[config.mk]
export PLATFORM = ihp-sg13g2
export DESIGN_NAME = valid_strobe_gen
export DESIGN_NICKNAME = d
export VERILOG_FILES = /design/src/rtl/valid_strobe_gen.sv
export SDC_FILE = /design/constraint.sdc
export NUM_CORES = 1
export LEC_CHECK = 0
export BUFFER_PORTS_ARGS = -buffer_cell sg13g2_buf_1
export CORE_MARGIN = 24
export CORE_UTILIZATION = 40
export CTS_BUF_LIST = sg13g2_buf_8
export CTS_CLUSTER_SIZE = 8
export DETAILED_ROUTE_END_ITERATION = 6
export PLACE_DENSITY_LB_ADDON = 0.08
export SLEW_MARGIN = 5
export SYNTH_ARGS = -nofsm -noshare
export SYNTH_HDL_FRONTEND = slang
export SYNTH_SLANG_ARGS = --single-unit
[constraint.sdc]
create_clock -name clock -period 2 [get_ports clock]
set_clock_uncertainty 0.1 [all_clocks]
set_input_delay 0.2 -clock clock [delete_from_list [all_inputs] [get_ports clock]]
set_output_delay 0.2 -clock clock [all_outputs]
set_load 0.01 [all_outputs]
[src/rtl/valid_strobe_gen.sv]
// Producer of the one-cycle advance strobe for the LED shift block: free-running
// pulses at one of four switch-selected periods, or one pulse per step-button press.
module valid_strobe_gen #(
  parameter int unsigned NB_COUNTER = 32,
  parameter int unsigned COUNT_0    = 50_000_000,
  parameter int unsigned COUNT_1    = 25_000_000,
  parameter int unsigned COUNT_2    = 12_500_000,
  parameter int unsigned COUNT_3    = 100_000_000,
  parameter int unsigned NB_TICKS   = 8
) (
  input  logic                clock,
  input  logic                i_reset,
  input  logic [3:0]          i_sw,
  input  logic                i_step,
  output logic                o_valid,
  output logic [NB_TICKS-1:0] o_tick_count
);

  typedef enum logic [1:0] {
    MODE_DISABLED,
    MODE_FREE_RUN,
    MODE_STEP
  } mode_e;

  localparam logic [NB_COUNTER-1:0] LAST_0 = NB_COUNTER'(COUNT_0 - 1);
  localparam logic [NB_COUNTER-1:0] LAST_1 = NB_COUNTER'(COUNT_1 - 1);
  localparam logic [NB_COUNTER-1:0] LAST_2 = NB_COUNTER'(COUNT_2 - 1);
  localparam logic [NB_COUNTER-1:0] LAST_3 = NB_COUNTER'(COUNT_3 - 1);

  mode_e                 mode;
  logic [NB_COUNTER-1:0] count_q, count_d;
  logic [NB_COUNTER-1:0] last_count;
  logic [1:0]            sel_q;
  logic                  step_q;
  logic                  valid_q, valid_d;
  logic [NB_TICKS-1:0]   tick_q, tick_d;
  logic                  sel_change;
  logic                  step_rise;

  always_comb begin
    mode = MODE_DISABLED;
    if (i_sw[0]) begin
      mode = i_sw[3] ? MODE_STEP : MODE_FREE_RUN;
    end
  end

  always_comb begin
    last_count = LAST_0;
    unique case (i_sw[2:1])
      2'd0: last_count = LAST_0;
      2'd1: last_count = LAST_1;
      2'd2: last_count = LAST_2;
      2'd3: last_count = LAST_3;
    endcase
  end

  assign sel_change = (i_sw[2:1] != sel_q);
  assign step_rise  = i_step & ~step_q;

  // Counter only advances in FREE_RUN, so leaving that mode always parks it at 0
  // and every new free-running period starts from a clean count.
  always_comb begin
    count_d = '0;
    valid_d = 1'b0;
    if (mode == MODE_DISABLED || sel_change) begin
      count_d = '0;
      valid_d = 1'b0;
    end else if (mode == MODE_FREE_RUN) begin
      if (count_q == last_count) begin
        valid_d = 1'b1;
      end else begin
        count_d = count_q + NB_COUNTER'(1);
      end
    end else begin
      valid_d = step_rise;
    end
    tick_d = valid_d ? tick_q + NB_TICKS'(1) : tick_q;
  end

  always_ff @(posedge clock or negedge i_reset) begin
    if (!i_reset) begin
      count_q <= '0;
      sel_q   <= 2'd0;
      step_q  <= 1'b0;
      valid_q <= 1'b0;
      tick_q  <= '0;
    end else begin
      count_q <= count_d;
      sel_q   <= i_sw[2:1];
      step_q  <= i_step;
      valid_q <= valid_d;
      tick_q  <= tick_d;
    end
  end

  assign o_valid      = valid_q;
  assign o_tick_count = tick_q;

endmodule

==> results of run 1 <==
==> report_power, final <==
part / switching (mW) / internal (mW)
logic: 0.0364 / 0.0248
registers: 0.0116 / 1.22
clock network: 0.231 / 0.336
total: 0.279 / 1.58
==> area by class of cell <==
class | count | area [um^2]
timing repair buffer | 31 | 236
inverter | 7 | 38.1
multi-input combinational | 168 | 1760
clock buffer | 9 | 212
sequential | 44 | 2160
clock inverter | 4 | 21.8
fill | 586 | 5480
==> cells by family after synthesis <==
logic type             Yosys count  synth area share
AO/OA/AOI/OAI                    9            0.0231
multiplexers                     1           0.00444
buffers and inverters           14            0.0409
AND/OR/NAND/NOR                116             0.255
flip-flops                      44             0.528
XOR/XNOR                        42             0.149
==> through the flow <==
stage | setup WS, ps | instances | instance area, um^2 | hold slack (ps)
2_1_floorplan | 478 | 226 | 4080 | 132
3_3_place_gp | 256 | 250 | 4190 | 170
3_5_place_dp | 196 | 250 | 4190 | 172
4_1_cts | 313 | 263 | 4430 | 10.6
5_1_grt | 171 | 263 | 4430 | 10.1
6_report | 329 | 263 | 4430 | 20.0
==> placed cells by master (no fill, tap or decap), types with 8 or more instances in the layout <==
cell type / synthesis / final
inv_1: 7 / 11
xor2_1: 15 / 15
nor2b_1: 8 / 8
nand2_1: 18 / 18
xnor2_1: 27 / 27
buf_8: 0 / 9
dfrbpq_1: 44 / 44
nor2_1: 39 / 39
nand3_1: 10 / 10
buf_1: 4 / 28
==> registers in the layout, summed over array words and instances, names as in the netlist <==
register,cells
sel_q,2
step_q,1
o_valid,1
count_q,32
o_tick_count,8
==> path summary, 6_finish.rpt <==
check / start / end / slack (ps) / cells after the start
worst max-delay path: count_q[0] / o_tick_count[5] / 330 / 7
worst min-delay path: i_step / step_q / 20 / 1
worst max register to register: count_q[0] / o_tick_count[5] / 330 / 7
worst min register to register: o_tick_count[7] / o_tick_count[7] / 180 / 1
max in group asynchronous: i_reset / o_tick_count[7] / 1090 / 3
min in group asynchronous: i_reset / count_q[14] / 230 / 1
==> routing by layer <==
metal	global-route usage	share of wire	routed length, um	vias up
Metal1	-	-	-	855
Metal2	0.0907	0.49	3010	708
Metal3	0.0783	0.50	3070	8
Metal4	0	0.0018	11	0
Metal5	0	0	0	-
==> metrics.csv, run 1 <==
stage;metric;value;unit
outcome;status;complete, no violations;
critical_path;CP endpoint kind;flop;
synth;top-count cell post-synth;dfrbpq_1;
timing;f_max;599;MHz
grt;total grt overflow;0;
grt;global-route usage over all layers;0.0421;
synth;Syn Nets;233;
place;detailed placement HPWL;4660;um
routing;TritonRoute pass-1 iters;4;
clock_tree;CTS tree;done;
timing;max-fanout violation count;0;
critical_path;crit path max fanout;6;
critical_path;crit-path leading delay family;simple AND/OR/NAND/NOR gates;
critical_path;Crit path top cell by count;nand4_1;
routing;drt wl/cell;23.1;um
synth;yosys warns;1;
timing;Final Hold Fails;0;
finish;Layout Nets;268;
critical_path;cell breakdown of the critical path;and4_1, and2_1, nand4_1, or4_1, o21ai_1, nand4_1, xnor2_1;
clock_tree;clk buf depth;2;
die;Initial Util;0.412;
routing;# DRC;0;
grt;vias in the first global route;1730;
place;gpl congestion;0.515;
critical_path;crit path buf inv count;0;
clock_tree;Num CTS Buffers;9;
clock_tree;Post-CTS Hold Buffers;0;
die;# Taps;0;
timing;Max-Slew Margin vs Limit;0.885;
critical_path;Required @ worst endpoint;1960;ps
routing;final WL;6090;um
clock_tree;clock latency on the worst-skew pair;170;ps
die;Std-Cell Rows;26;
pwr;VDD IR-drop max;0.00295;V
finish;Syn-to-layout area delta;8.35;%
die;DIE WIDTH;149;um
routing;Via Count;1571;
die;# IOs;16;
die;Die H;149;um
place;PortBufs;15;
routing;Initial DRC Count;63;
clock_tree;root buffer cell;buf_8;
job;Max Cap Viol;0;
routing;post-route ant nets;0;
timing;part of the cycle the worst path needs;0.835;
finish;Util after Layout;0.447;
synth;top post-synthesis cells by count;dfrbpq_1 (44), nor2_1 (39), xnor2_1 (27);
critical_path;Crit path largest cell delay;270;ps
die;Core ar.;0.00991;mm^2
synth;post-synthesis cell type count;30;
timing;Slew Limit Fails;0;
synth;Synth area leaders;dfrbpq_1 (53%), xnor2_1 (9.6%), nor2_1 (6.9%);
synth;cell taking the most area after synthesis;dfrbpq_1;
timing;RSZ-0062 raised after global routing;no;
finish;diode count;0;
critical_path;Worst Path Arrival;1630;ps
pwr;total power per unit cell area;420;mW/mm^2
critical_path;critical path type;flop to flop;
grt;initial antenna violation count;0;
synth;#FFs+latches synth;44;
grt;largest net degree at the start of global routing;9;
synth;top-area cell type share of the netlist area;0.528;
clock_tree;Sink Count;44;
grt;first-pass GRT wire length;10100;um
timing;setup TNS;0;ps
die;die area;0.0222;mm^2
synth;synthesized area per cell;18.1;um^2
synth;Mapped Cells;226;
critical_path;startpoint types;flop;
finish;share of cells above drive strength 1;0.0570;
clock_tree;Clock Pin Slew Worst Setup and Hold Paths;30;ps
timing;min Tclk post-route;1670;ps
clock_tree;CTS resizes;0;
timing;worst-margin pin slew;289;ps
hold_path;Hold/Removal Path Class;primary input to flop;
synth;Synth Flop Type;dfrbpq_1;
synth;Seq/Total Area, Yosys;0.528;
critical_path;slowest cell on the critical path;o21ai_1;
timing;Setup Viol. Count Final;0;
synth;synthesized area;0.00408;mm^2
pwr;Total Power;1.86;mW
pwr;Leakage;362;nW
clock_tree;# Post-CTS Setup Buffers;0;
routing;routed vias/inst;5.97;
clock_tree;H-tree levels;3;
Power figures use the tool's default switching activity.
==> run 2, diff against run 1 <==
clock period = 1.64 ns   (was 2 ns; I/O delays follow)
==> metrics.csv, run 2 (synthesis results as in run 1) <==
stage;metric;value;unit;change
pwr;VDD IR-drop max;0.0140;V;+370%
die;Initial Util;0.412;;unchanged
place;gpl congestion;0.520;;+0.87%
routing;post-route ant nets;0;;unchanged
place;PortBufs;15;;unchanged
grt;first-pass GRT wire length;10300;um;+1.9%
timing;setup TNS;0;ps;unchanged
die;die area;0.0222;mm^2;unchanged
place;placed cell areas;0.00427;mm^2;+2.0%
pwr;Sw Share;0.148;;-0.00217
routing;Metal3 wire len;2990;um;-2.4%
grt;largest net degree at the start of global routing;9;;unchanged
pwr;Leakage;353;nW;-2.6%
clock_tree;root buffer cell;buf_8;;
timing;Setup Viol. Count Final;0;;unchanged
grt;vias in the first global route;1732;;+0.12%
timing;hold_ws;117;ps;+97.0 ps
finish;Layout Nets;280;;+4.5%
timing;part of the cycle the worst path needs;0.940;;+0.105
critical_path;crit path max fanout;4;;-2
routing;routed length on Metal4;48;um;+340%
critical_path;critical path type;flop to flop;;
die;# IOs;16;;unchanged
timing;Max-Slew Margin vs Limit;0.910;;+0.0254
place;post-placement cell count;260;;+4.0%
finish;diode count;0;;unchanged
pwr;Total Power;2.27;mW;+22%
routing;TritonRoute pass-1 iters;4;;unchanged
hold_path;Hold Startpoint;i_sw[2];;
timing;max-fanout violation count;0;;unchanged
routing;routed vias/inst;5.80;;-2.8%
pwr;total power per unit cell area;498;mW/mm^2;+19%
routing;Via Count;1596;;+1.6%
routing;# DRC;0;;unchanged
pwr;Clock Power Share;0.302;;-0.003
job;Max Cap Viol;0;;unchanged
die;Std-Cell Rows;26;;unchanged
clock_tree;clk buf depth;2;;unchanged
timing;min Tclk post-route;1540;ps;-128 ps
critical_path;CP startpoint;count_q[22];;
routing;drt wl/cell;22.7;um;-1.9%
critical_path;CP endpoint kind;flop;;
finish;largest register by flop count;count_q;;
pwr;sequential fraction of design power;0.662;;about the same
place;pre-CTS setup slack;43.1;ps;-153 ps
finish;most frequent cells in the layout;dfrbpq_1 (44), nor2_1 (39), buf_1 (34), xnor2_1 (27), nand2_1 (18);;
grt;total grt overflow;0;;unchanged
timing;worst-margin pin slew;225;ps;-63.7 ps
die;Core ar.;0.00991;mm^2;unchanged
finish;share of cells above drive strength 1;0.0836;;+0.0266
clock_tree;CTS tree;done;;
finish;final instance area;0.00455;mm^2;+2.7%
critical_path;FF-to-FF Start;count_q[22];;
timing;RSZ-0062 raised after global routing;yes;;
die;Die H;149;um;unchanged
clock_tree;H-tree levels;3;;unchanged
grt;initial antenna violation count;0;;unchanged
clock_tree;Clock Pin Slew Worst Setup and Hold Paths;30;ps;about the same
timing;Final Hold Fails;0;;unchanged
finish;max reg flops;32;;unchanged
timing;fin worst setup slack;97.8;ps;-232 ps
clock_tree;clock latency on the worst-skew pair;170;ps;about the same
timing;Slew Limit Fails;0;;unchanged
clock_tree;Sink Count;44;;unchanged
die;# Taps;0;;unchanged
finish;Syn-to-layout area delta;11.3;%;
finish;fill count;599;;+2.2%
finish;final non-filler cell total;275;;+4.6%
place;detailed placement HPWL;4770;um;+2.3%
critical_path;Worst Path Arrival;1500;ps;-130 ps
finish;most common cell after layout, fill and taps aside;dfrbpq_1;;
clock_tree;Num CTS Buffers;9;;unchanged
routing;Initial DRC Count;71;;+13%
critical_path;Required @ worst endpoint;1600;ps;-360 ps
pwr;Power Internal;1.93;mW;+22%
grt;global-route usage over all layers;0.0429;;+0.000822
timing;f_max;648;MHz;+8.3%
finish;Util after Layout;0.459;;+0.0121
pwr;combinational share of power;0.036;;+0.003
hold_path;Hold/Removal Path Class;primary input to flop;;
die;DIE WIDTH;149;um;unchanged
pwr;Switch Pwr;0.335;mW;+20%
routing;Metal2 wire length;3200;um;+6.5%
critical_path;startpoint types;flop;;
routing;final WL;6250;um;+2.6%
outcome;status;complete, no violations;;
run 2: cell types whose count changed in the layout (fill, tap and decap cells not counted):
| cell | before | now |
|---|---|---|
| buf_1 | 28 | 34 |
| buf_2 | 2 | 7 |
| and4_1 | 5 | 3 |
| and4_2 | 0 | 2 |
| and2_1 | 4 | 3 |
| and2_2 | 0 | 1 |
| buf_4 | 1 | 0 |
| buf_8 | 9 | 10 |
| dlygate4sd3_1 | 0 | 1 |
run 2: power groups by stage:
stage                     logic [mW]  clock network [mW]  registers [mW]
after floorplan               0.0387                   0            1.52
after global placement        0.0816                   0            1.51
after detailed placement      0.0817                   0            1.51
after CTS                     0.0835               0.700            1.50
after global routing          0.0908               0.740            1.50
final                         0.0814               0.684            1.50
run 2: layout make-up:
| class | instances | area [um^2] | share of cell area |
|---|---|---|---|
| clock buffer | 9 | 212 | 0.0467 |
| sequential | 44 | 2160 | 0.474 |
| timing repair buffer | 43 | 350 | 0.0770 |
| multi-input combinational | 168 | 1770 | 0.389 |
| clock inverter | 4 | 21.8 | 0.00479 |
| inverter | 7 | 38.1 | 0.00838 |
run 2: worst paths after layout:
| kind | slack (ps) | endpoint | cells past startpoint |
|---|---|---|---|
| max reg2reg | 100 | count_q[26] | 8 |
| min in group asynchronous | 220 | count_q[21] | 1 |
| max in group asynchronous | 810 | o_valid | 3 |
| min | 120 | sel_q[1] | 2 |
| min reg2reg | 180 | o_tick_count[7] | 1 |
| max | 100 | count_q[26] | 8 |
run 2: per-layer routing:
| metal | part of all wire | vias up | track usage |
|---|---|---|---|
| Metal1 | - | 873 | - |
| Metal5 | 0 | - | 0 |
| Metal2 | 0.51 | 713 | 0.101 |
| Metal3 | 0.48 | 10 | 0.0724 |
| Metal4 | 0.0077 | 0 | 0.00105 |
run 2: worst max-delay path, stage by stage, from the launching register on:
cell and delay [ps]:
dfrbpq_1 230, nand4_1 140, nor3_1 190, nand4_1 210
buf_2 140, or2_1 140, nor3_1 120, xnor2_1 110
nor2_1 40
run 2: repair_timing:
item / 4_1_cts / 5_1_grt
setup buffers: 0 / 1
endpoints found under the hold margin: 1 / 0
gates resized for setup: 0 / 7
hold buffers: 1 / 0
endpoints found under the setup margin: 0 / 6
==> run 3, diff against run 2 <==
ABC_AREA = 1   (was unset)
==> metrics.csv, run 3 <==
stage;metric;value;unit;change
finish;fill count;577;;-3.7%
finish;diode count;0;;unchanged
routing;Metal3 wire len;2890;um;-3.4%
clock_tree;clock latency on the worst-skew pair;170;ps;about the same
job;Max Cap Viol;0;;unchanged
die;Core ar.;0.00939;mm^2;-5.2%
clock_tree;Clock Pin Slew Worst Setup and Hold Paths;30;ps;about the same
critical_path;Required @ worst endpoint;1590;ps;about the same
critical_path;critical path type;flop to flop;;
place;detailed placement HPWL;5200;um;+9.1%
timing;max-fanout violation count;0;;unchanged
synth;Syn Nets;263;;+13%
synth;post-synthesis cell type count;24;;-20%
routing;TritonRoute pass-1 iters;4;;unchanged
die;DIE WIDTH;148;um;-0.85%
place;PortBufs;15;;unchanged
synth;synthesized area per cell;15.6;um^2;-14%
timing;Slew Limit Fails;0;;unchanged
clock_tree;Sink Count;44;;unchanged
clock_tree;Num CTS Buffers;9;;unchanged
synth;Mapped Cells;256;;+13%
timing;part of the cycle the worst path needs;1.02;;+0.0764
finish;final non-filler cell total;347;;+26%
die;die area;0.0218;mm^2;-1.7%
critical_path;CP startpoint;count_q[2];;
synth;complex-gate fraction of the synthesized area;0.0478;;+0.0248
grt;initial antenna violation count;0;;unchanged
routing;Initial DRC Count;79;;+11%
die;# IOs;16;;unchanged
outcome;status;complete, but fails checks;;
outcome;violated checks;negative setup slack;;
die;Initial Util;0.424;;+0.0119
die;Die H;148;um;-0.85%
timing;fin worst setup slack;-27.5;ps;-125 ps
finish;share of cells above drive strength 1;0.164;;+0.0806
clock_tree;clk buf depth;2;;unchanged
timing;RSZ-0062 raised after global routing;yes;;
synth;top post-synthesis cells by count;dfrbpq_1 (44), nor2_1 (42), inv_1 (41);;
clock_tree;root buffer cell;buf_8;;
routing;routed vias/inst;5.33;;-8.2%
finish;most common cell after layout, fill and taps aside;buf_1;;
critical_path;cell breakdown of the critical path;inv_8, nor3_2, nand4_1, nor3_2, nand4_1, nor3_2, nand4_1, buf_4, nor3_2, buf_2, o21ai_1, nor2b_1;;
pwr;Leakage;289;nW;-18%
pwr;total power per unit cell area;475;mW/mm^2;-4.7%
die;Std-Cell Rows;25;;-3.8%
synth;largest family of logic cells by synthesized area;simple AND/OR/NAND/NOR gates;;
clock_tree;CTS tree;done;;
critical_path;Worst Path Arrival;1620;ps;+120 ps
finish;largest register by flop count;count_q;;
synth;Synth Flop Type;dfrbpq_1;;
critical_path;crit path max fanout;4;;unchanged
synth;Synth area leaders;dfrbpq_1 (54%), nor2_1 (7.7%), nor3_1 (6.2%);;
timing;Setup Viol. Count Final;8;;+8
routing;Metal2 wire length;3800;um;+19%
critical_path;crit path buf inv count;3;;+2
timing;f_max;600;MHz;-7.5%
hold_path;Hold/Removal Path Class;primary input to async pin;;
synth;#FFs+latches synth;44;;unchanged
critical_path;startpoint types;flop;;
synth;synthesized area;0.00398;mm^2;-2.5%
timing;Final Hold Fails;0;;unchanged
routing;drt wl/cell;19.6;um;-14%
finish;most frequent cells in the layout;buf_1 (66), inv_1 (43), dfrbpq_1 (41), nor2_1 (37), nor3_1 (23);;
routing;routed length on Metal4;98;um;+100%
clock_tree;H-tree levels;3;;unchanged
critical_path;Crit path top cell by count;nor3_2;;
synth;top-count cell post-synth;dfrbpq_1;;
timing;worst-margin pin slew;270;ps;+44.7 ps
place;gpl congestion;0.489;;-5.9%
place;pre-CTS setup slack;-57.6;ps;-101 ps
routing;post-route ant nets;0;;unchanged
synth;simple-gate share of the synthesized area;0.289;;+0.0347
routing;# DRC;0;;unchanged
timing;Max-Slew Margin vs Limit;0.892;;-0.0178
die;# Taps;0;;unchanged
synth;XOR/XNOR Fraction of Synth Area;0.0401;;-0.109
pwr;VDD IR-drop max;0.00549;V;-61%
finish;max reg flops;32;;unchanged
timing;min Tclk post-route;1670;ps;+125 ps
synth;post-synthesis mux area share;0.0137;;+0.00922
critical_path;FF-to-FF Start;count_q[2];;
grt;first-pass GRT wire length;11000;um;+6.8%
synth;cell taking the most area after synthesis;dfrbpq_1;;
grt;largest net degree at the start of global routing;9;;unchanged
grt;vias in the first global route;1925;;+11%
critical_path;CP endpoint kind;flop;;
critical_path;Crit path largest cell delay;210;ps;-20 ps
synth;top-area cell type share of the netlist area;0.541;;+0.0134
grt;total grt overflow;0;;unchanged
routing;final WL;6790;um;+8.7%
finish;Syn-to-layout area delta;25.0;%;
routing;Via Count;1849;;+16%
place;post-placement cell count;318;;+22%
synth;yosys warns;1;;unchanged
finish;Layout Nets;349;;+25%
critical_path;slowest cell on the critical path;dfrbpq_2;;
grt;global-route usage over all layers;0.0450;;+0.00207
synth;Seq/Total Area, Yosys;0.541;;+0.0134
critical_path;crit-path leading delay family;simple AND/OR/NAND/NOR gates;;
-- run 3: worst reg2reg max path, stage delays in order (launching register included) --
cell      delay [ps]
dfrbpq_2         210
inv_8             30
nor3_2           100
nand4_1          140
nor3_2           110
nand4_1          150
nor3_2           110
nand4_1          110
buf_4            120
nor3_2           140
buf_2            110
o21ai_1           50
nor2b_1           50
-- run 3: kinds of logic (layout without fill, tap and decap cells) --
| logic type | Yosys count | after routing |
|---|---|---|
| buffers and inverters | 46 | 137 |
| flip-flops | 44 | 44 |
| XOR/XNOR | 11 | 11 |
| multiplexers | 3 | 3 |
| AO/OA/AOI/OAI | 20 | 20 |
| AND/OR/NAND/NOR | 132 | 132 |
-- run 3: routing by layer --
metal,vias to the layer above,part of all wire,GRT usage
Metal4,0,0.014,0
Metal3,19,0.43,0.0706
Metal2,795,0.56,0.114
Metal5,-,0,0
Metal1,1035,-,-
-- run 3: cell type report --
| class | instances | area, um^2 | share of cell area |
|---|---|---|---|
| Timing Repair Buffer | 79 | 655 | 0.132 |
| Clock buffer | 9 | 212 | 0.0427 |
| Multi-Input combinational cell | 166 | 1660 | 0.333 |
| Inverter | 42 | 254 | 0.0510 |
| Clock inverter | 7 | 38.1 | 0.00766 |
| Sequential cell | 44 | 2160 | 0.434 |
-- run 3: path summary, 6_finish.rpt --
| kind | to | slack, ps | depth (start not counted) |
|---|---|---|---|
| min reg2reg | o_tick_count[7] | 180 | 1 |
| min in group clock | sel_q[1] | 140 | 2 |
| min | count_q[28] | 140 | 1 |
| max | count_q[30] | -30 | 12 |
| max in group asynchronous | count_q[11] | 850 | 3 |
| max reg2reg | count_q[30] | -30 | 12 |
-- run 3: power by group --
| part | switching (mW) | internal, mW | total [mW] |
|---|---|---|---|
| clock | 0.287 | 0.416 | 0.704 |
| combinational | 0.0766 | 0.0526 | 0.129 |
| sequential | 0.0222 | 1.51 | 1.53 |
-- run 3: per-stage QoR --
| step | utilization | setup TNS [ps] | hold WS (ps) | area, um^2 | power (mW) |
|---|---|---|---|---|---|
| after floorplan | - | -730 | 96.2 | 4000 | 1.60 |
| after global placement | 0.477 | -156 | 169 | 4480 | 1.67 |
| after detailed placement | 0.477 | -136 | 172 | 4480 | 1.67 |
| after CTS | 0.508 | -22.1 | 123 | 4770 | 2.39 |
| after global routing | 0.530 | -2610 | 139 | 4980 | 2.45 |
| final | 0.530 | -102 | 135 | 4980 | 2.36 |
-- run 3: what timing repair did --
item | in CTS | in global routing
setup endpoints to repair | 7 | 34
endpoints found under the hold margin | 1 | 0
setup buffers | 2 | 10
hold buffers | 1 | 0
gates resized for setup | 2 | 29
pin swaps | 0 | 8
